===== src/rtl/switch_mcu_alu_pkg.sv =====
// Shared encodings for the switch MCU shift unit: op codes, FSM states, x0 index.
package switch_mcu_alu_pkg;
  typedef enum logic [1:0] {
    OP_SLL = 2'b00,
    OP_SRL = 2'b01,
    OP_SRA = 2'b10,
    OP_ROR = 2'b11
  } op_e;

  typedef enum logic [2:0] {IDLE, READ, WAIT, SHIFT, WRITE} state_e;

  localparam logic [4:0] REG_X0 = 5'd0;
endpackage


===== src/rtl/switch_mcu_shift_step.sv =====
// One combinational shift step of up to STEP bits; the caller supplies the fill bit.
module switch_mcu_shift_step
  import switch_mcu_alu_pkg::*;
#(
  parameter int XLEN = 32,
  parameter int NW   = 6
) (
  input  op_e              in_op,
  input  logic [XLEN-1:0]  in_data,
  input  logic [NW-1:0]    in_n,
  input  logic             in_fill,
  output logic [XLEN-1:0]  out_data
);
  always_comb begin
    out_data = in_data;
    case (in_op)
      OP_SLL:  out_data = in_data << in_n;
      OP_SRL,
      OP_SRA:  out_data = XLEN'({{XLEN{in_fill}}, in_data} >> in_n);
      OP_ROR:  out_data = XLEN'({in_data, in_data} >> in_n);
      default: out_data = in_data;
    endcase
  end
endmodule


===== src/rtl/switch_mcu_alu_shift.sv =====
// Iterative shift execution unit: reads rs1 (and rs2), shifts STEP bits/cycle, writes rd.
// Define SWITCH_MCU_SHIFT_ROT_EN to make op 11 a rotate-right; otherwise it is illegal.
module switch_mcu_alu_shift
  import switch_mcu_alu_pkg::*;
#(
  parameter int XLEN        = 32,
  parameter int STEP        = 8,
  parameter int REGFILE_LAT = 1
) (
  input  logic            in_clk,
  input  logic            in_rst,
  input  logic            in_en,
  input  logic            in_start,
  input  logic [1:0]      in_op,
  input  logic            in_use_imm,
  input  logic [11:0]     in_imm_type_i,
  input  logic [4:0]      in_rs1,
  input  logic [4:0]      in_rs2,
  input  logic [4:0]      in_rd,
  input  logic [XLEN-1:0] in_rdata_1,
  input  logic [XLEN-1:0] in_rdata_2,
  output logic [4:0]      out_raddr_1,
  output logic [4:0]      out_raddr_2,
  output logic            out_ren_1,
  output logic            out_ren_2,
  output logic [4:0]      out_waddr,
  output logic            out_wen,
  output logic [XLEN-1:0] out_wdata,
  output logic            out_busy,
  output logic            out_done,
  output logic            out_illegal
);
  localparam int SHAMT_W = $clog2(XLEN);
  localparam logic [SHAMT_W:0] STEP_W = (SHAMT_W+1)'(STEP);
`ifdef SWITCH_MCU_SHIFT_ROT_EN
  localparam bit ROT_EN = 1'b1;
`else
  localparam bit ROT_EN = 1'b0;
`endif

  state_e               state;
  op_e                  op_q;
  logic                 use_imm_q;
  logic [SHAMT_W-1:0]   imm_sh_q;
  logic [4:0]           rd_q;
  logic [2:0]           wait_cnt;
  logic [XLEN-1:0]      opnd;
  logic [SHAMT_W-1:0]   rem;

  logic [SHAMT_W-1:0]   shamt_src;
  logic                 illegal_op;
  logic [SHAMT_W:0]     rem_x;
  logic [SHAMT_W:0]     n;
  logic                 last_step;
  logic                 fill;
  logic [XLEN-1:0]      shifted;
  logic                 unused_bits;

  // Only the low SHAMT_W bits of the shift amount source matter.
  assign shamt_src   = use_imm_q ? imm_sh_q : in_rdata_2[SHAMT_W-1:0];
  assign unused_bits = ^{in_imm_type_i[11:SHAMT_W], in_rdata_2[XLEN-1:SHAMT_W]};
  assign illegal_op  = (op_q == OP_ROR) && !ROT_EN;
  assign rem_x       = {1'b0, rem};
  assign last_step   = (rem_x <= STEP_W);
  assign n           = last_step ? rem_x : STEP_W;
  assign fill        = (op_q == OP_SRA) & opnd[XLEN-1];

  switch_mcu_shift_step #(.XLEN(XLEN), .NW(SHAMT_W+1)) u_step (
    .in_op    (op_q),
    .in_data  (opnd),
    .in_n     (n),
    .in_fill  (fill),
    .out_data (shifted)
  );

  always_ff @(posedge in_clk or posedge in_rst) begin
    if (in_rst) begin
      state       <= IDLE;
      op_q        <= OP_SLL;
      use_imm_q   <= 1'b0;
      imm_sh_q    <= '0;
      rd_q        <= '0;
      wait_cnt    <= '0;
      opnd        <= '0;
      rem         <= '0;
      out_raddr_1 <= '0;
      out_raddr_2 <= '0;
      out_ren_1   <= 1'b0;
      out_ren_2   <= 1'b0;
      out_waddr   <= '0;
      out_wen     <= 1'b0;
      out_wdata   <= '0;
      out_busy    <= 1'b0;
      out_done    <= 1'b0;
      out_illegal <= 1'b0;
    end else begin
      out_raddr_1 <= '0;
      out_raddr_2 <= '0;
      out_ren_1   <= 1'b0;
      out_ren_2   <= 1'b0;
      out_waddr   <= '0;
      out_wen     <= 1'b0;
      out_wdata   <= '0;
      out_done    <= 1'b0;
      out_illegal <= 1'b0;
      if (!in_en) begin
        // Abort: drop back to idle without writing or signalling completion.
        state    <= IDLE;
        out_busy <= 1'b0;
      end else begin
        case (state)
          IDLE: if (in_start) begin
            op_q        <= op_e'(in_op);
            use_imm_q   <= in_use_imm;
            imm_sh_q    <= in_imm_type_i[SHAMT_W-1:0];
            rd_q        <= in_rd;
            out_ren_1   <= 1'b1;
            out_raddr_1 <= in_rs1;
            out_ren_2   <= !in_use_imm;
            out_raddr_2 <= in_use_imm ? 5'd0 : in_rs2;
            out_busy    <= 1'b1;
            state       <= READ;
          end
          READ: begin
            wait_cnt <= 3'(REGFILE_LAT - 1);
            state    <= WAIT;
          end
          WAIT: begin
            if (wait_cnt != 3'd0) begin
              wait_cnt <= wait_cnt - 3'd1;
            end else begin
              opnd <= in_rdata_1;
              rem  <= shamt_src;
              if (shamt_src == '0 || illegal_op) begin
                out_waddr   <= rd_q;
                out_wdata   <= illegal_op ? '0 : in_rdata_1;
                out_wen     <= (rd_q != REG_X0) && !illegal_op;
                out_done    <= 1'b1;
                out_illegal <= illegal_op;
                state       <= WRITE;
              end else begin
                state <= SHIFT;
              end
            end
          end
          SHIFT: begin
            opnd <= shifted;
            rem  <= rem - n[SHAMT_W-1:0];
            if (last_step) begin
              out_waddr <= rd_q;
              out_wdata <= shifted;
              out_wen   <= (rd_q != REG_X0);
              out_done  <= 1'b1;
              state     <= WRITE;
            end
          end
          WRITE: begin
            out_busy <= 1'b0;
            state    <= IDLE;
          end
          default: begin
            out_busy <= 1'b0;
            state    <= IDLE;
          end
        endcase
      end
    end
  end
endmodule


===== config.mk =====
export PLATFORM = asap7
export DESIGN_NAME = switch_mcu_alu_shift
export DESIGN_NICKNAME = d
export VERILOG_FILES = /design/src/rtl/switch_mcu_alu_pkg.sv /design/src/rtl/switch_mcu_shift_step.sv /design/src/rtl/switch_mcu_alu_shift.sv
export SDC_FILE = /design/constraint.sdc
export NUM_CORES = 1
export LEC_CHECK = 0
export ABC_AREA = 1
export BUFFER_PORTS_ARGS = -buffer_cell BUFx2_ASAP7_75t_R
export CORE_ASPECT_RATIO = 1.1
export CORE_MARGIN = 1
export CORE_UTILIZATION = 39
export CORNER = WC
export CTS_BUF_LIST = BUFx4_ASAP7_75t_R
export DETAILED_ROUTE_END_ITERATION = 16
export SYNTH_ARGS = -nofsm -noshare
export SYNTH_HDL_FRONTEND = slang
export SYNTH_HIERARCHICAL = 1
export SYNTH_MINIMUM_KEEP_SIZE = 0
export SYNTH_SLANG_ARGS = --single-unit

===== constraint.sdc =====
# times in ps, capacitances in fF
create_clock -name in_clk -period 580 [get_ports in_clk]
set_input_delay 116 -clock in_clk [delete_from_list [all_inputs] [get_ports in_clk]]
set_output_delay 116 -clock in_clk [all_outputs]
set_load 1 [all_outputs]

===== asap7_excerpts/config.mk =====
# Some lines of asap7/config.mk
# A value set with ?= is a default, which the design's own settings replace.
export DONT_USE_CELLS          = *x1p*_ASAP7* *xp*_ASAP7*
export DONT_USE_CELLS          += SDF* ICG*
export MIN_ROUTING_LAYER       ?= M2
export MIN_CLK_ROUTING_LAYER   ?= M4
export MAX_ROUTING_LAYER       ?= M7

===== asap7_excerpts/tech.lef =====
# Some lines of asap7/lef/asap7_tech_1x_201209.lef
LAYER M1
  TYPE ROUTING ;
  DIRECTION VERTICAL ;
  PITCH 0.036 ;
  WIDTH 0.018 ;
END M1
LAYER M2
  TYPE ROUTING ;
  DIRECTION HORIZONTAL ;
  WIDTH 0.018 ;
  PITCH 0.045 0.036 ;
END M2
LAYER M3
  TYPE ROUTING ;
  DIRECTION VERTICAL ;
  PITCH 0.036 ;
  WIDTH 0.018 ;
END M3
LAYER M4
  TYPE ROUTING ;
  DIRECTION HORIZONTAL ;
  PITCH 0.048 ;
  WIDTH 0.024 ;
END M4
LAYER M5
  TYPE ROUTING ;
  DIRECTION VERTICAL ;
  PITCH 0.048 ;
  WIDTH 0.024 ;
END M5
LAYER M6
  TYPE ROUTING ;
  DIRECTION HORIZONTAL ;
  PITCH 0.064 ;
  WIDTH 0.032 ;
END M6
LAYER M7
  TYPE ROUTING ;
  DIRECTION VERTICAL ;
  PITCH 0.064 ;
  WIDTH 0.032 ;
  TYPE ROUTING ;
  DIRECTION VERTICAL ;
END M7
# Some lines of asap7/lef/asap7sc7p5t_28_R_1x_220121a.lef
SITE asap7sc7p5t
  CLASS CORE ;
  SIZE 0.054 BY 0.270 ;
END asap7sc7p5t

===== asap7_excerpts/setRC.tcl =====
# Some lines of asap7/setRC.tcl
# Resistance in kohm and capacitance in fF, per um of wire. Final timing uses extracted values instead.
set_layer_rc -layer M2 -resistance 4.62311E-02 -capacitance 1.84542E-01
set_layer_rc -layer M3 -resistance 3.63251E-02 -capacitance 1.53955E-01
set_layer_rc -layer M4 -resistance 2.03083E-02 -capacitance 1.89434E-01
set_layer_rc -layer M5 -resistance 1.93005E-02 -capacitance 1.71593E-01
set_layer_rc -layer M6 -resistance 1.18619E-02 -capacitance 1.76146E-01
set_layer_rc -layer M7 -resistance 1.25311E-02 -capacitance 1.47030E-01
set_wire_rc -signal -resistance 3.23151E-02 -capacitance 1.73323E-01
set_wire_rc -clock -resistance 5.13971E-02 -capacitance 1.44549E-01

===== asap7_excerpts/cells.lib =====
/* Excerpt of the cell library that the flow read, with its values unchanged. Cells: for some kinds
   of gate, the type with the most instances after synthesis of run 1. It also covers part of the
   worst setup path after synthesis of run 1. Some of that path's arcs have their delay table, with
   only the index points near the path's slews and loads. Further tables are examples, with their
   first few index points only. Units and nominal conditions, the same in each file, are given once.
   Other cells, attributes and tables are omitted. */
/* asap7/lib/NLDM/asap7sc7p5t_AO_RVT_SS_nldm_211120.lib.gz */
library (asap7sc7p5t_AO_RVT_SS_nldm_211120) {
  delay_model : table_lookup;
  capacitive_load_unit (1,ff);
  leakage_power_unit : "1pW";
  time_unit : "1ps";
  voltage_unit : "1V";
  nom_temperature : 100;
  nom_voltage : 0.63;
  operating_conditions (PVT_0P63V_100C) {
    process : 1;
    temperature : 100;
    voltage : 0.63;
  }
  lu_table_template (delay_template_7x7_x1) {
    variable_1 : input_net_transition;
    variable_2 : total_output_net_capacitance;
  }
  power_lut_template (power_template_7x7_x1) {
    variable_1 : input_transition_time;
    variable_2 : total_output_net_capacitance;
  }
  cell (AOI21x1_ASAP7_75t_R) {
    area : 0.11664;
    leakage_power () {
      value : 1808.77;
    }
    pin (Y) {
      direction : output;
      function : "(!A1 * !B) + (!A2 * !B)";
      max_capacitance : 23.04;
      timing () {
        related_pin : "A1";
        timing_sense : negative_unate;
        timing_type : combinational;
        cell_rise (delay_template_7x7_x1) {
          index_1 ("10, 20, 40");
          index_2 ("0.72, 1.44, 2.88, 5.76");
          values ( \
            "15.7095, 20.5111, 29.8034, 48.1686", \
            "18.0804, 22.9073, 32.2839, 50.7573", \
            "21.5428, 27.2015, 37.0366, 55.6323" \
          );
        }
      }
      internal_power () {
        related_pin : "B";
        when : "(!A1 * !A2)";
        rise_power (power_template_7x7_x1) {
          index_1 ("5, 10");
          index_2 ("0.36, 0.72");
          values ( \
            "0.200652, 0.203109", \
            "0.197194, 0.198497" \
          );
        }
      }
    }
    pin (A1) {
      direction : input;
      capacitance : 1.02945;
    }
    pin (A2) {
      direction : input;
      capacitance : 0.885352;
    }
    pin (B) {
      direction : input;
      capacitance : 1.06635;
    }
  }
}
/* asap7/lib/NLDM/asap7sc7p5t_INVBUF_RVT_SS_nldm_220122.lib.gz */
library (asap7sc7p5t_INVBUF_RVT_SS_nldm_211120) {
  lu_table_template (delay_template_7x7_x1) {
    variable_1 : input_net_transition;
    variable_2 : total_output_net_capacitance;
  }
  cell (BUFx6f_ASAP7_75t_R) {
    area : 0.1458;
    pin (Y) {
      direction : output;
      function : "A";
      max_capacitance : 184.32;
      timing () {
        related_pin : "A";
        timing_sense : positive_unate;
        timing_type : combinational;
        cell_fall (delay_template_7x7_x1) {
          index_1 ("10, 20, 40, 80");
          index_2 ("5.76, 11.52, 23.04");
          values ( \
            "28.6431, 34.2268, 44.2316", \
            "32.1925, 37.8381, 47.8333", \
            "39.0962, 44.7122, 54.6717", \
            "49.4843, 55.4354, 65.6246" \
          );
        }
      }
    }
    pin (A) {
      direction : input;
      capacitance : 1.11924;
    }
  }
  cell (INVx1_ASAP7_75t_R) {
    area : 0.04374;
    leakage_power () {
      value : 707.158;
    }
    pin (Y) {
      direction : output;
      function : "!A";
      max_capacitance : 46.08;
      timing () {
        related_pin : "A";
        timing_sense : negative_unate;
        timing_type : combinational;
        cell_rise (delay_template_7x7_x1) {
          index_1 ("10, 20, 40");
          index_2 ("1.44, 2.88, 5.76");
          values ( \
            "16.4251, 25.6911, 44.1006", \
            "20.0288, 29.3156, 47.7034", \
            "26.8262, 36.9058, 55.3468" \
          );
        }
      }
    }
    pin (A) {
      direction : input;
      capacitance : 0.578766;
    }
  }
}
/* asap7/lib/NLDM/asap7sc7p5t_OA_RVT_SS_nldm_211120.lib.gz */
library (asap7sc7p5t_OA_RVT_SS_nldm_211120) {
  lu_table_template (delay_template_7x7_x1) {
    variable_1 : input_net_transition;
    variable_2 : total_output_net_capacitance;
  }
  cell (OAI21x1_ASAP7_75t_R) {
    area : 0.11664;
    leakage_power () {
      value : 1909.21;
    }
    pin (Y) {
      direction : output;
      function : "(!A1 * !A2) + (!B)";
      max_capacitance : 46.08;
      timing () {
        related_pin : "A2";
        timing_sense : negative_unate;
        timing_type : combinational;
        cell_rise (delay_template_7x7_x1) {
          index_1 ("10, 20");
          index_2 ("0.72, 1.44, 2.88");
          values ( \
            "16.3733, 20.9956, 30.1969", \
            "18.913, 23.5581, 32.7193" \
          );
        }
      }
    }
    pin (A1) {
      direction : input;
      capacitance : 1.02824;
    }
    pin (A2) {
      direction : input;
      capacitance : 0.874367;
    }
    pin (B) {
      direction : input;
      capacitance : 1.16756;
    }
  }
}
/* asap7/lib/NLDM/asap7sc7p5t_SEQ_RVT_SS_nldm_220123.lib */
library (asap7sc7p5t_SEQ_RVT_SS_nldm_220123) {
  lu_table_template (delay_template_7x7) {
    variable_1 : input_net_transition;
    variable_2 : total_output_net_capacitance;
  }
  cell (DFFASRHQNx1_ASAP7_75t_R) {
    area : 0.37908;
    pin (QN) {
      direction : output;
      function : "IQN";
      max_capacitance : 46.08;
      timing () {
        related_pin : "CLK";
        timing_sense : non_unate;
        timing_type : rising_edge;
        cell_fall (delay_template_7x7) {
          index_1 ("5, 10");
          index_2 ("1.44, 2.88, 5.76");
          values ( \
            "89.6984, 103.894, 124.444", \
            "91.5516, 105.75, 126.286" \
          );
        }
      }
    }
    pin (CLK) {
      direction : input;
      capacitance : 0.433982;
    }
    pin (D) {
      direction : input;
      capacitance : 0.527811;
    }
    pin (RESETN) {
      direction : input;
      capacitance : 0.704025;
    }
    pin (SETN) {
      direction : input;
      capacitance : 1.02641;
    }
    ff (IQN,IQNN) {
      clear : "!SETN";
      clocked_on : "CLK";
      next_state : "!D";
      preset : "!RESETN";
    }
  }
}
/* asap7/lib/NLDM/asap7sc7p5t_SIMPLE_RVT_SS_nldm_211120.lib.gz */
library (asap7sc7p5t_SIMPLE_RVT_SS_nldm_211120) {
  lu_table_template (delay_template_7x7_x1) {
    variable_1 : input_net_transition;
    variable_2 : total_output_net_capacitance;
  }
  cell (AND2x2_ASAP7_75t_R) {
    area : 0.08748;
    pin (Y) {
      direction : output;
      function : "(A * B)";
      max_capacitance : 92.16;
      timing () {
        related_pin : "A";
        timing_sense : positive_unate;
        timing_type : combinational;
        cell_fall (delay_template_7x7_x1) {
          index_1 ("40, 80, 160");
          index_2 ("1.44, 2.88");
          values ( \
            "42.3114, 47.0452", \
            "54.4402, 59.4088", \
            "70.7507, 76.2048" \
          );
        }
      }
    }
    pin (A) {
      direction : input;
      capacitance : 0.447496;
    }
    pin (B) {
      direction : input;
      capacitance : 0.490388;
    }
  }
  cell (NAND2x1_ASAP7_75t_R) {
    area : 0.08748;
    leakage_power () {
      value : 1019.9;
    }
    pin (Y) {
      direction : output;
      function : "(!A) + (!B)";
      max_capacitance : 46.08;
    }
    pin (A) {
      direction : input;
      capacitance : 0.924899;
    }
    pin (B) {
      direction : input;
      capacitance : 0.924444;
    }
  }
  cell (NOR2x1_ASAP7_75t_R) {
    area : 0.08748;
    leakage_power () {
      value : 1352.53;
    }
    pin (Y) {
      direction : output;
      function : "(!A * !B)";
      max_capacitance : 46.08;
      timing () {
        related_pin : "B";
        timing_sense : negative_unate;
        timing_type : combinational;
        cell_fall (delay_template_7x7_x1) {
          index_1 ("40, 80, 160");
          index_2 ("0.72, 1.44");
          values ( \
            "20.5977, 25.8017", \
            "27.8939, 35.2207", \
            "38.4387, 48.4326" \
          );
        }
      }
    }
    pin (A) {
      direction : input;
      capacitance : 0.940205;
    }
    pin (B) {
      direction : input;
      capacitance : 0.955654;
    }
  }
}

* Yosys cells after proc, flatten, opt, wreduce, memory -nomap -nowiden
Cells that the tools add are included.
Cells by class: $lt $le $gt $ge 1, add/sub/neg operators 2, multiplexer cells 56, reductions and logical operators 18, eq/ne operators 12, bitwise operators 1, shifts and indexed selects 3
Operator list (count):
- 2-to-1 mux 32 bit | 6
- case mux 32 bit (2 select lines) | 2
- >> shifter 64 x 5 -> 32 bit | 2
- case mux 32 bit (3 select lines) | 1
- 2-to-1 mux 5 bit | 14
- << shifter 32 x 5 -> 32 bit | 1
- 2-to-1 mux 1 bit | 20
- case mux 5 bit (2 select lines) | 2
- 2-to-1 mux 3 bit | 6
- case mux 3 bit (4 select lines) | 1
- AND reduction 3 bit | 4
- inequality test 3 bit, second input constant | 3
- equality test 3 x 2 -> 1 bit, second input constant | 2
- inequality test 2 bit, second input constant | 3
- case mux 1 bit (2 select lines) | 3
- case mux 3 bit (2 select lines) | 1
- <= comparator 5 x 4 -> 1 bit, second input constant | 1
- zero test 5 bit | 1
- nonzero test 5 bit | 1
- subtractor 5 bit | 1
- equality test 2 bit, second input constant | 2
- nonzero test 2 bit | 2
- equality test 3 x 1 -> 1 bit, second input constant | 1
- zero test 3 bit | 1
- other kinds (11) | 12
Storage, ports and cells: output and inout port bits 53, input port bits 98, register bits 109

* Logic depth before layout (Yosys ltp)
Gate-level depths: netlist of run 1.
depth after elaboration 7, gate-level depth with buffers 19

* Hierarchy
Netlist of run 1, hierarchy kept.
By module, submodules not included:
- switch_mcu_shift_step | instances 1, cells each 1450, area each 150.859 µm²
- switch_mcu_alu_shift | instances 1, cells each 634, area each 87.188 µm²

* Worst setup path after synthesis of run 1
No wires, ideal clock.
path type register -> register, from reg rem[3], to reg opnd[19], cell stages (with the launch flop) 19, setup time 34.8 ps, clock period less this slack 659.5 ps, data arrival time 624.7 ps, slack -79.5 ps, path through DFFASRHQNx1 AND2x2 INVx1 NOR2x1 BUFx3 BUFx3 BUFx6f NOR2x1 INVx1 AOI21x1 OAI21x1 AOI21x1 INVx1 AOI21x1 NOR3x1 OAI21x1 AND2x2 AO21x1 AO21x1
Between the ends: longest elaborated chain between the ends 5
Ends and longest elaborated chain:
- from (decl) | RTL line switch_mcu_alu_shift.sv:48 | logic [SHAMT_W-1:0] rem;
- from (signal assigned) | RTL line switch_mcu_alu_shift.sv:133 | rem <= shamt_src;
- from (signal assigned) | RTL line switch_mcu_alu_shift.sv:148 | rem <= rem - n[SHAMT_W-1:0];
- <= comparator 5 x 4 -> 1 bit | RTL line switch_mcu_alu_shift.sv:64 | assign last_step = (rem_x <= STEP_W);
- 2-to-1 mux 5 bit (*) | RTL line switch_mcu_alu_shift.sv:65 | assign n = last_step ? rem_x : STEP_W;
- via n[3] | RTL line switch_mcu_alu_shift.sv:53 | logic [SHAMT_W:0] n;
- >> shifter 64 x 5 -> 32 bit, or another cell as far along | RTL line switch_mcu_shift_step.sv:20 | OP_ROR: out_data = XLEN'({in_data, in_data} >> in_n);
- case mux 32 bit (3 select lines) (*) | RTL line switch_mcu_shift_step.sv:16 | case (in_op)
- via shifted[19] | RTL line switch_mcu_alu_shift.sv:56 | logic [XLEN-1:0] shifted;
- case mux 32 bit (2 select lines) (*) | RTL line switch_mcu_alu_shift.sv:111 | case (state)
- to (signal assigned) | RTL line switch_mcu_alu_shift.sv:132 | opnd <= in_rdata_1;
- to (signal assigned) | RTL line switch_mcu_alu_shift.sv:147 | opnd <= shifted;
- to (decl) | RTL line switch_mcu_alu_shift.sv:47 | logic [XLEN-1:0] opnd;
Mark *: on every way through the listed nets, which the timed path passes. The rest lies on a longest branch. A chain may end at the register's enable or synchronous reset.

* Worst setup path after layout of run 1
from reg rem[3], to reg opnd[11]
The elaborated chain is that of the path after synthesis.

* Cells and area after synthesis of run 1, for the excerpt's cell types
Cells by type:
- AOI21x1 | count 398, total area 46.423 µm²
- OAI21x1 | count 392, total area 45.723 µm²
- INVx1 | count 188, total area 8.223 µm²
- NOR2x1 | count 181, total area 15.834 µm²
- NAND2x1 | count 143, total area 12.510 µm²
- AND2x2 | count 120, total area 10.498 µm²
- DFFASRHQNx1 | count 109, total area 41.320 µm²
- BUFx6f | count 17, total area 2.479 µm²
- types not in the excerpt (27) | count 536, total area 55.040 µm²
- all cells | count 2084, total area 238.048 µm²

* Cell delays on the worst setup path before layout of run 1
No wires, ideal clock.
Launch: path type register -> register, clock arrival at the launching flip-flop 0.0 ps
Arcs:
- DFFASRHQNx1 | pins CLK to QN, edge in and out rise to fall, input slew 0.0 ps, fanout 5, output load 2.89 fF, cell delay 102.1 ps, arrival at the output 102.1 ps
- AND2x2 | pins A to Y, edge in and out fall to fall, input slew 60.3 ps, fanout 2, output load 1.11 fF, cell delay 47.3 ps, arrival at the output 149.5 ps
- INVx1 | pins A to Y, edge in and out fall to rise, input slew 15.4 ps, fanout 4, output load 3.34 fF, cell delay 30.6 ps, arrival at the output 180.1 ps
- NOR2x1 | pins B to Y, edge in and out rise to fall, input slew 51.3 ps, fanout 1, output load 0.59 fF, cell delay 21.6 ps, arrival at the output 201.7 ps
- BUFx3 | pins A to Y, edge in and out fall to fall, input slew 22.6 ps, fanout 5, output load 4.88 fF, cell delay 38.3 ps, arrival at the output 240.0 ps
- BUFx3 | pins A to Y, edge in and out fall to fall, input slew 23.7 ps, fanout 10, output load 6.47 fF, cell delay 41.7 ps, arrival at the output 281.6 ps
- BUFx6f | pins A to Y, edge in and out fall to fall, input slew 28.8 ps, fanout 10, output load 9.46 fF, cell delay 38.8 ps, arrival at the output 320.5 ps
- NOR2x1 | pins A to Y, edge in and out fall to rise, input slew 23.3 ps, fanout 4, output load 3.18 fF, cell delay 35.2 ps, arrival at the output 355.7 ps
- INVx1 | pins A to Y, edge in and out rise to fall, input slew 52.3 ps, fanout 2, output load 2.06 fF, cell delay 30.3 ps, arrival at the output 385.9 ps
- AOI21x1 | pins A1 to Y, edge in and out fall to rise, input slew 32.6 ps, fanout 2, output load 2.06 fF, cell delay 29.7 ps, arrival at the output 415.7 ps
- OAI21x1 | pins A1 to Y, edge in and out rise to fall, input slew 48.7 ps, fanout 1, output load 0.88 fF, cell delay 20.0 ps, arrival at the output 435.7 ps
- AOI21x1 | pins A2 to Y, edge in and out fall to rise, input slew 30.3 ps, fanout 2, output load 1.45 fF, cell delay 26.0 ps, arrival at the output 461.7 ps
- INVx1 | pins A to Y, edge in and out rise to fall, input slew 41.3 ps, fanout 1, output load 0.88 fF, cell delay 19.4 ps, arrival at the output 481.1 ps
- AOI21x1 | pins A2 to Y, edge in and out fall to rise, input slew 19.7 ps, fanout 1, output load 1.24 fF, cell delay 22.1 ps, arrival at the output 503.2 ps
- NOR3x1 | pins A to Y, edge in and out rise to fall, input slew 29.6 ps, fanout 1, output load 0.87 fF, cell delay 20.8 ps, arrival at the output 524.0 ps
- OAI21x1 | pins A2 to Y, edge in and out fall to rise, input slew 18.8 ps, fanout 1, output load 0.45 fF, cell delay 16.8 ps, arrival at the output 540.8 ps
- AND2x2 | pins A to Y, edge in and out rise to rise, input slew 30.0 ps, fanout 2, output load 1.45 fF, cell delay 34.9 ps, arrival at the output 575.6 ps
- AO21x1 | pins B to Y, edge in and out rise to rise, input slew 19.2 ps, fanout 1, output load 0.51 fF, cell delay 23.3 ps, arrival at the output 599.0 ps
- AO21x1 | pins A1 to Y, edge in and out rise to rise, input slew 15.5 ps, fanout 1, output load 0.53 fF, cell delay 25.7 ps, arrival at the output 624.7 ps
End of the path: data arrival time 624.7 ps, required time 545.2 ps, slack -79.5 ps

==> impl_metrics.tcl, run 1 <==
set metrics [dict create \
    status "finished, violations left" \
    violations "setup timing" \
    cp-start-kind "flip-flop" \
    netlist-cell-type-count 35 \
    coreArea_um2 603 \
    leakagePower_nw 3320 \
    syn_inst 2084 \
    grt_max_degree 73 \
    final_area_um2 277 \
    p_switching_mw 1.55 \
    place_area_um2 270 \
    post-place-ws_ps -92.1 \
    relSlewSlack 0.0588 \
    drive_gt1_frac 0.277 \
    antenna_left 0 \
    rsz0062_at_grt "yes" \
    drc 0 \
    numCtsBuffers 9 \
    yosys_warnings 33 \
    cts_htree_levels 3 \
    clock_latency_ps 106 \
    finalClockSkew_ps 11.4 \
    hold_class "in2reg" \
    drv_cap 0 \
    synthesis.area_um2 238 \
    start_util 0.395 \
    seq_power_share 0.091 \
    clock_sinks 109 \
    setup_ws_ps -81.7 \
    root_buffer "BUFx4" \
    synth-seq-cells 109 \
    use_m2 0.266 \
    place_congestion 0.633 \
    fin_util 0.459 \
    die_area_um2 713 \
    cp.arrival_ps 737 \
    diodes 0 \
    use_m4 0.0229 \
    holdWs_ps 25.6 \
    grt_overflow 0 \
    ir_drop_v 0.00444 \
    port_buffers 116 \
    die_w_um 25.6 \
    slew_viol_final 0 \
    synthToLayoutAreaGrowth_pct 16.3 \
    comb_power_share 0.872 \
    min_period_over_period 1.14 \
    drt-wirelength-per-cell_um 2.58 \
    power_density_mw_per_mm2 9680 \
    avgSynthCellArea_um2 0.114 \
    grt_pass1_wl_um 10400 \
    dp_hpwl_um 5780 \
    first_pass_iters 4 \
    num_vias 20200 \
    num_rows 95 \
    critPathRequiredTime_ps 656 \
    ys_seq_area_frac 0.174 \
    cts_buffer_depth 2 \
    tightest_slew_ps 301 \
    postCtsHoldBufs 0 \
    grt_busiest_layer "M2" \
    end_kind "flip-flop" \
    worst-path-max-fanout 8 \
    grtUsagem3 0.256 \
    rrSetupSlack_ps -82 \
    cts_tree "done" \
    io-pin-count 151 \
    first_global_vias 18500 \
    grt_usage 0.117 \
    setup_viol 64 \
    clock.fmax_mhz 1510 \
    routed_wl_um 6930 \
    clk_pin_slew_worst_paths_ps 55 \
    crit_type "reg2reg" \
    drt_iter0_markers 326 \
    nets 2588 \
    min_period_ps 662 \
    p_sw_frac 0.578 \
    hold_viol 0 \
    intPower_mw 1.13 \
    dieHeight_um 27.9 \
    pwr-share-clk 0.036 \
    viasPerCell 7.53 \
]
==> stage by stage <==
step / setup TNS [ps] / total power [mW] / std cells
floorplan: -1764 / 2.05 / 2201
detailed placement: -4074 / 2.48 / 2643
CTS: -3690 / 2.64 / 2679
finish: -4105 / 2.68 / 2685
global route: -5258 / 2.77 / 2685
global placement: -3956 / 2.47 / 2643
==> registers in the layout, indices dropped and copies added, names as in the netlist <==
name,cells
imm_sh_q,5
op_q,2
opnd,32
out_busy,1
out_done,1
out_illegal,1
out_raddr_1,5
out_raddr_2,5
out_ren_1,1
out_ren_2,1
out_waddr,5
out_wdata,32
out_wen,1
rd_q,5
rem,5
state,3
use_imm_q,1
wait_cnt,3
==> logic make-up after synthesis <==
logic type             Yosys count  synth area share
AO/OA/AOI/OAI                  999             0.468
other                            2          0.000367
buffers and inverters          370             0.103
AND/OR/NAND/NOR                602             0.254
flip-flops                     109             0.174
XOR/XNOR                         2           0.00135
==> per-layer routing <==
layer / routed length, um / up-vias
M1: - / 7733
M2: 2500 / 11200
M3: 3600 / 1158
M4: 665 / 101
M5: 165 / 0
M6: 0 / 0
M7: 0 / -
==> repair_timing <==
item | CTS | global route
pin swaps | 58 | 23
setup buffers | 20 | 6
resized for setup | 47 | 13
setup endpoints to repair | 64 | 64
==> area by class of cell <==
class	instances	area (um^2)
Clock buffer	10	1.02
Fill cell	3166	326
Tap cell	190	5.54
Multi-Input combinational cell	1603	174
Sequential cell	109	41.3
Inverter	193	9.10
Timing Repair Buffer	455	39.5
Tie cell	119	5.21
Clock inverter	6	0.948
==> critical path: stages (launching register included) <==
cell         delay (ps)
DFFASRHQNx1         109
AND2x4               45
INVx6                13
NOR2x2               15
BUFx12f              38
INVx11               18
BUFx3                28
BUFx6f               23
NAND2x2              18
AOI21x1              31
BUFx3                34
OAI21x1              23
NAND3x1              35
NAND2x1              25
OAI21x1              18
NOR3x1               33
OAI21x1              27
AND2x2               39
AO21x1               26
AO21x1               27
==> power by group through the flow <==
stage / combinational (mW) / clock [mW] / sequential [mW]
floorplan: 1.80 / 0 / 0.244
global placement: 2.22 / 0 / 0.248
detailed placement: 2.23 / 0 / 0.249
CTS: 2.29 / 0.101 / 0.245
global route: 2.42 / 0.105 / 0.249
finish: 2.34 / 0.0978 / 0.245
==> worst paths after layout <==
check | startpoint | to | cells past startpoint
hold reg to reg | rd_q[4]$_DFFE_PP0P_ | out_waddr[4]$_DFF_PP0_ | 1
max in group asynchronous | in_rst | out_wdata[20]$_DFF_PP0_ | 3
setup / recovery | rem[3]$_DFFE_PP0P_ | opnd[11]$_DFFE_PP0P_ | 19
hold / removal | in_rs2[2] | out_raddr_2[2]$_DFF_PP0_ | 2
setup reg to reg | rem[3]$_DFFE_PP0P_ | opnd[11]$_DFFE_PP0P_ | 19
min in group asynchronous | in_rst | out_wdata[28]$_DFF_PP0_ | 2
==> layout by cell type, fill, tap and decap left out, types with 47 or more instances in the layout <==
| cell | n |
|---|---|
| TIEHIx1 | 109 |
| AO21x1 | 162 |
| OAI21x1 | 392 |
| DFFASRHQNx1 | 109 |
| NOR2x1 | 173 |
| INVx1 | 178 |
| BUFx2 | 338 |
| BUFx3 | 51 |
| AND2x2 | 117 |
| BUFx6f | 47 |
| NAND2x1 | 120 |
| NAND3x1 | 69 |
| AOI21x1 | 398 |
==> synthesized netlist by cell type, drive strengths merged <==
master / count / share of area
AND2: 120 / 0.044
AND3: 32 / 0.012
AND4: 3 / 0.0013
AO21: 165 / 0.061
AO22: 3 / 0.0017
AOI21: 398 / 0.20
AOI211: 1 / 0.00073
BUF: 177 / 0.067
DFFASRHQN: 109 / 0.17
INV: 193 / 0.036
NAND2: 145 / 0.054
NAND3: 69 / 0.046
NOR2: 185 / 0.069
NOR3: 32 / 0.022
OA21: 37 / 0.016
OA211: 1 / 0.00049
OAI21: 392 / 0.19
OAI22: 2 / 0.0012
OR2: 5 / 0.0018
OR3: 10 / 0.0037
OR4: 1 / 0.00043
TIEHI: 1 / 0.00018
TIELO: 1 / 0.00018
XNOR2: 1 / 0.00067
XOR2: 1 / 0.00067
No activity file was read; power rests on OpenSTA's default activity.
==> run 2: changes to the inputs <==
--- a/config.mk
+++ b/config.mk
@@ -7,12 +7,16 @@
 export LEC_CHECK = 0
 export ABC_AREA = 1
 export BUFFER_PORTS_ARGS = -buffer_cell BUFx2_ASAP7_75t_R
+export CELL_PAD_IN_SITES_DETAIL_PLACEMENT = 0
+export CELL_PAD_IN_SITES_GLOBAL_PLACEMENT = 2
 export CORE_ASPECT_RATIO = 1.1
 export CORE_MARGIN = 1
-export CORE_UTILIZATION = 39
+export CORE_UTILIZATION = 36
 export CORNER = WC
 export CTS_BUF_LIST = BUFx4_ASAP7_75t_R
 export DETAILED_ROUTE_END_ITERATION = 16
+export PLACE_DENSITY_LB_ADDON = 0.1
+export SLEW_MARGIN = 30
 export SYNTH_ARGS = -nofsm -noshare
 export SYNTH_HDL_FRONTEND = slang
 export SYNTH_HIERARCHICAL = 1
==> run 2 against run 1 <==
Compared with the run above: the flow still finishes with violations (setup timing); first-iteration DRC count decreased by 3.7%; sequential power about the same; routed wire length increased by 14%; setup slack got worse by 15 ps; cell count increased by 2.0%; sequential share of layout area decreased by 0.39 points; maximum frequency decreased by 2.2%; clock power increased by 11%; combinational power increased by 5%; critical endpoint is now opnd[13]$_DFFE_PP0P_.
==> impl_metrics.tcl, run 2 (same netlist as run 1, synthesis figures left out) <==
set metrics [dict create \
    status "finished, violations left" \
    violations "setup timing" \
    clock_sinks 109 \
    use_m2 0.294 \
    grt_max_degree 47 \
    finalClockSkew_ps 13.8 \
    port_buffers 116 \
    power_density_mw_per_mm2 9850 \
    finalPower_mw 2.80 \
    r2r-start "rem[4]$_DFFE_PP0P_" \
    routed_wl_um 7930 \
    wl_m2_um 3230 \
    die_area_um2 768 \
    drt-wirelength-per-cell_um 2.89 \
    hold_viol 0 \
    final_common_cell "AOI21x1" \
    clock_latency_ps 111 \
    path_common_cell "OAI21x1" \
    dp_hpwl_um 6500 \
    drive_gt1_frac 0.289 \
    antenna_left 0 \
    drt_iter0_markers 314 \
    hp-start "in_rs2[2]" \
    drv_cap 0 \
    first_global_vias 18500 \
    dr_wl_m3_um 3920 \
    relSlewSlack 0.306 \
    root_buffer "BUFx4" \
    cp_cell_sequence "AND2x4 -> INVx6 -> NOR2x2 -> BUFx2 -> BUFx3 -> NAND2x1 -> OA21x2 -> NOR2x1 -> OAI21x1 -> AOI21x1 -> OAI21x1 -> OAI21x1 -> NOR3x1 -> OAI21x1 -> AND2x2 -> AO21x1 -> AO21x1" \
    postCtsHoldBufs 0 \
    grtUsagem3 0.248 \
    setup_viol 64 \
    rsz0062_at_grt "yes" \
    die_w_um 26.5 \
    grt_pass1_wl_um 11300 \
    slowest_stage "DFFASRHQNx1" \
    cts_buffer_depth 2 \
    io-pin-count 151 \
    drc 0 \
    clock.fmax_mhz 1480 \
    cp.arrival_ps 779 \
    grt_busiest_layer "M2" \
    cp-start-kind "flip-flop" \
    num_rows 99 \
    place_congestion 0.633 \
    grt_overflow 0 \
    leakagePower_nw 3480 \
    ir_drop_v 0.00279 \
    diodes 0 \
    num_vias 20800 \
    cts_htree_levels 3 \
    numCtsBuffers 9 \
    viasPerCell 7.61 \
    coreArea_um2 654 \
    cts_tree "done" \
    hold_class "in2reg" \
    use_m4 0.0254 \
    setup_ws_ps -96.7 \
    route.m4.wl_um 618 \
    slowest_delay_ps 109 \
    critPathRequiredTime_ps 682 \
    min_period_ps 677 \
    place_area_um2 274 \
    crit_type "reg2reg" \
    first_pass_iters 5 \
    nets 2633 \
    end_kind "flip-flop" \
    final_cell_mix "AOI21x1, OAI21x1, BUFx2" \
    min_period_over_period 1.17 \
    start_util 0.364 \
    final_area_um2 284 \
    grt_usage 0.121 \
    slew_viol_final 0 \
    tightest_slew_ps 222 \
    startpoint "rem[4]$_DFFE_PP0P_" \
    clk_pin_slew_worst_paths_ps 62 \
    worst-path-max-fanout 5 \
    reg_top3 "opnd x32, out_wdata x32" \
    dieHeight_um 29.0 \
    synthToLayoutAreaGrowth_pct 19.4 \
]
## run 2: cell count changes in the layout (fill, tap and decap cells not counted), moves of 7 or more
cell,change
BUFx2,+25
BUFx12f,+13
NAND2x1,+7
NAND2x2,-7
## run 2: what timing repair did
item	in CTS	in global routing
pin swaps	41	26
setup endpoints to repair	64	64
resized for setup	48	56
cloned	2	5
setup buffers	10	8
## run 2: worst max-delay path, delay by kind of cell, from the launching register on
family,cells,cell delay (ps)
AND/OR/NAND/NOR,6,193
flip-flops,1,109
AO/OA/AOI/OAI,8,261
buffers and inverters,3,105
## run 2: area by class of cell
| cell class | instances | area [um^2] |
|---|---|---|
| clock buffers | 9 | 0.919 |
| multi-input cells | 1603 | 174 |
| fillers | 3654 | 370 |
| tie cells | 119 | 5.21 |
| clock inverters | 7 | 2.25 |
| repair inverters | 3 | 0.350 |
| repair buffers | 497 | 45.6 |
| flip-flops and latches | 109 | 41.3 |
| inverters | 193 | 9.13 |
| well taps | 198 | 5.77 |
## run 2: through the flow
stage               cells  utilization  hold WS [ps]  TNS [ps]  worst slack, ps
finish               2738        0.435          16.8     -4556            -96.7
global route         2738        0.435          6.12     -5450             -105
CTS                  2721        0.428          8.83     -4435            -87.2
detailed placement   2693        0.419           104     -4753            -98.1
global placement     2690        0.417           104     -4879             -100
floorplan            2201            -          92.1     -1764            -44.3
## run 2: final timing paths
| kind | cells after the start | slack [ps] | end |
|---|---|---|---|
| setup / recovery | 17 | -97 | opnd[13]$_DFFE_PP0P_ |
| hold reg to reg | 2 | 102 | out_busy$_DFFE_PP0P_ |
| setup reg to reg | 17 | -97 | opnd[13]$_DFFE_PP0P_ |
| max in group asynchronous | 3 | 390 | opnd[24]$_DFFE_PP0P_ |
| hold / removal | 2 | 17 | out_raddr_2[2]$_DFF_PP0_ |
| min in group asynchronous | 2 | 25 | wait_cnt[1]$_DFFE_PP0P_ |
## run 2: report_power, final
part	switching (mW)	internal, mW
registers	0.0357	0.206
clock network	0.0757	0.0337
logic	1.50	0.944
total	1.61	1.18
## run 2: routing by layer
metal  vias up  share of wire
M3        1061           0.49
M6           0              0
M4         110          0.078
M5           0          0.020
M1        7823              -
M2       11800           0.41
M7           -              0
==> run 3: changes to the inputs <==
--- a/config.mk
+++ b/config.mk
@@ -5,13 +5,12 @@
 export SDC_FILE = /design/constraint.sdc
 export NUM_CORES = 1
 export LEC_CHECK = 0
-export ABC_AREA = 1
 export BUFFER_PORTS_ARGS = -buffer_cell BUFx2_ASAP7_75t_R
 export CELL_PAD_IN_SITES_DETAIL_PLACEMENT = 0
 export CELL_PAD_IN_SITES_GLOBAL_PLACEMENT = 2
 export CORE_ASPECT_RATIO = 1.1
 export CORE_MARGIN = 1
-export CORE_UTILIZATION = 36
+export CORE_UTILIZATION = 35
 export CORNER = WC
 export CTS_BUF_LIST = BUFx4_ASAP7_75t_R
 export DETAILED_ROUTE_END_ITERATION = 16
==> run 3 against run 2 <==
Compared with the run above: the run still ends with setup timing unresolved; global-route usage up 2.3 points; final area down 21%; clock-buffer cell count up 1; non-clock buffer count down 19; die area down 20%; highest routed layer is now M6.
==> impl_metrics.tcl, run 3 <==
set metrics [dict create \
    power_density_mw_per_mm2 9930 \
    rsz0062_at_grt "yes" \
    syn_inst 1543 \
    root_buffer "BUFx4" \
    clock_latency_ps 110 \
    leakagePower_nw 2860 \
    diodes 0 \
    synth_fa_ha_area_frac 0 \
    num_rows 88 \
    drt_iter0_markers 554 \
    viasPerCell 8.51 \
    place_area_um2 213 \
    numCtsBuffers 9 \
    final_common_cell "BUFx2" \
    dp_hpwl_um 6110 \
    avgSynthCellArea_um2 0.117 \
    clock_sinks 109 \
    finalPower_mw 2.23 \
    num_vias 18300 \
    tightest_slew_ps 233 \
    clock.fmax_mhz 1390 \
    ir_drop_v 0.00341 \
    ys_top_cells_by_count "INVx1, BUFx2, OA21x2, OR3x1, AND2x2" \
    first_global_vias 15500 \
    fillers 2818 \
    synth_simple_gate_area_frac 0.243 \
    synth-compound-area-share 0.415 \
    synth_xor_area_frac 0 \
    violations "setup timing" \
    crit_type "reg2reg" \
    postCtsHoldBufs 0 \
    cp.arrival_ps 832 \
    status "finished, violations left" \
    synth_top_cell_by_area "DFFASRHQNx1" \
    final_cell_mix "BUFx2, INVx1, OA21x2" \
    drt-wirelength-per-cell_um 3.55 \
    relSlewSlack 0.272 \
    grt_overflow 0 \
    antenna_left 0 \
    final_area_um2 225 \
    worst-path-max-fanout 21 \
    synth_comb_area_leader "compound AO/OA/AOI/OAI gates" \
    drc 0 \
    finalClockSkew_ps 10.5 \
    critPathRequiredTime_ps 690 \
    die_w_um 23.7 \
    synth.most_common_cell "INVx1" \
    drv_cap 0 \
    drive_gt1_frac 0.511 \
    setup_ws_ps -142 \
    cts_htree_levels 3 \
    cts_buffer_depth 2 \
    min_period_over_period 1.24 \
    io-pin-count 151 \
    start_util 0.352 \
    cts_tree "done" \
    tns_ps -6935 \
    synthesis.area_um2 181 \
    slew_viol_final 0 \
    hold_class "in2reg" \
    coreArea_um2 513 \
    setup_viol 64 \
    synth-seq-cells 109 \
    synthTopCellsByArea "DFFASRHQNx1, OA21x2, OA211x2" \
    grt_max_degree 67 \
    synthToLayoutAreaGrowth_pct 24.4 \
    die_area_um2 612 \
    synthArstFlopShare 1.00 \
    min_period_ps 722 \
    netlist-cell-type-count 47 \
    post-place-ws_ps -190 \
    clk_pin_slew_worst_paths_ps 55 \
    yosys_warnings 33 \
    synth_top_area_frac 0.228 \
    holdWs_ps 17.3 \
    cp-start-kind "flip-flop" \
    nets 2071 \
    grt_pass1_wl_um 10400 \
    grt_usage 0.144 \
    dieHeight_um 25.8 \
    reg_top3 "opnd x32, out_wdata x32" \
    hold_viol 0 \
    place_congestion 0.702 \
    port_buffers 116 \
    ys_seq_area_frac 0.228 \
    end_kind "flip-flop" \
    routed_wl_um 7640 \
    synth_top_flop_cell "DFFASRHQNx1" \
    first_pass_iters 4 \
]
## run 3: kinds of logic after synthesis
| kind of cell | count (synthesis) |
|---|---|
| compound gates | 620 |
| buf+inv | 324 |
| flops | 109 |
| other cells | 2 |
| simple gates | 488 |
## run 3: final timing paths
path                                         start  slack, ps  cells past startpoint                        to
setup / recovery                rem[4]$_DFFE_PP0P_       -142                     14      opnd[14]$_DFFE_PP0P_
hold / removal                           in_rs1[2]         17                      2  out_raddr_1[2]$_DFF_PP0_
max in group asynchronous                   in_rst        382                      5      opnd[30]$_DFFE_PP0P_
min in group asynchronous                   in_rst         28                      3    out_wdata[0]$_DFF_PP0_
setup reg to reg                rem[4]$_DFFE_PP0P_       -142                     14      opnd[14]$_DFFE_PP0P_
hold reg to reg            wait_cnt[2]$_DFFE_PP0P_         87                      1   wait_cnt[2]$_DFFE_PP0P_
## run 3: power by group
group,switching [mW],internal (mW)
logic,0.994,0.903
registers,0.0250,0.208
clock network,0.0692,0.0308
## run 3: per-stage QoR
step / util / cells
after floorplan: - / 1655
after global placement: 0.415 / 2089
after detailed placement: 0.415 / 2089
after CTS: 0.434 / 2139
after global routing: 0.438 / 2154
final: 0.438 / 2154
## run 3: repair_timing
item | in CTS | in global routing
cloned | 4 | 3
setup buffers | 30 | 13
gates resized for setup | 132 | 26
pin swaps | 45 | 36
setup endpoints to repair | 64 | 64
## run 3: area by class of cell
type | count | area, um^2 | share of cell area
tie cells | 114 | 4.99 | 0.0222
clock inverters | 6 | 0.889 | 0.00395
inverters | 153 | 6.90 | 0.0306
clock buffers | 10 | 1.02 | 0.00454
repair buffers | 478 | 43.3 | 0.192
multi-input cells | 1108 | 121 | 0.540
flip-flops and latches | 109 | 41.3 | 0.184
well taps | 176 | 5.13 | 0.0228
## run 3: per-layer routing
layer,wire (um),vias to the layer above,GRT usage
M3,3820,1342,0.302
M6,1,0,0
M7,0,-,0
M2,2700,10400,0.313
M4,819,213,0.0472
M1,-,6403,-
M5,303,6,0.0381
## run 3: critical path, cell delays in order (launching register included)
cell and delay (ps):
DFFASRHQNx1 114, NAND2x2 46, NOR2x2 42, BUFx12f 41
BUFx16f 38, NAND2x2 28, OA21x2 38, AO22x1 34
AO221x1 42, OAI21x1 24, AO222x2 64, AO222x2 73
AND2x2 38, OR3x1 55, OA21x2 33
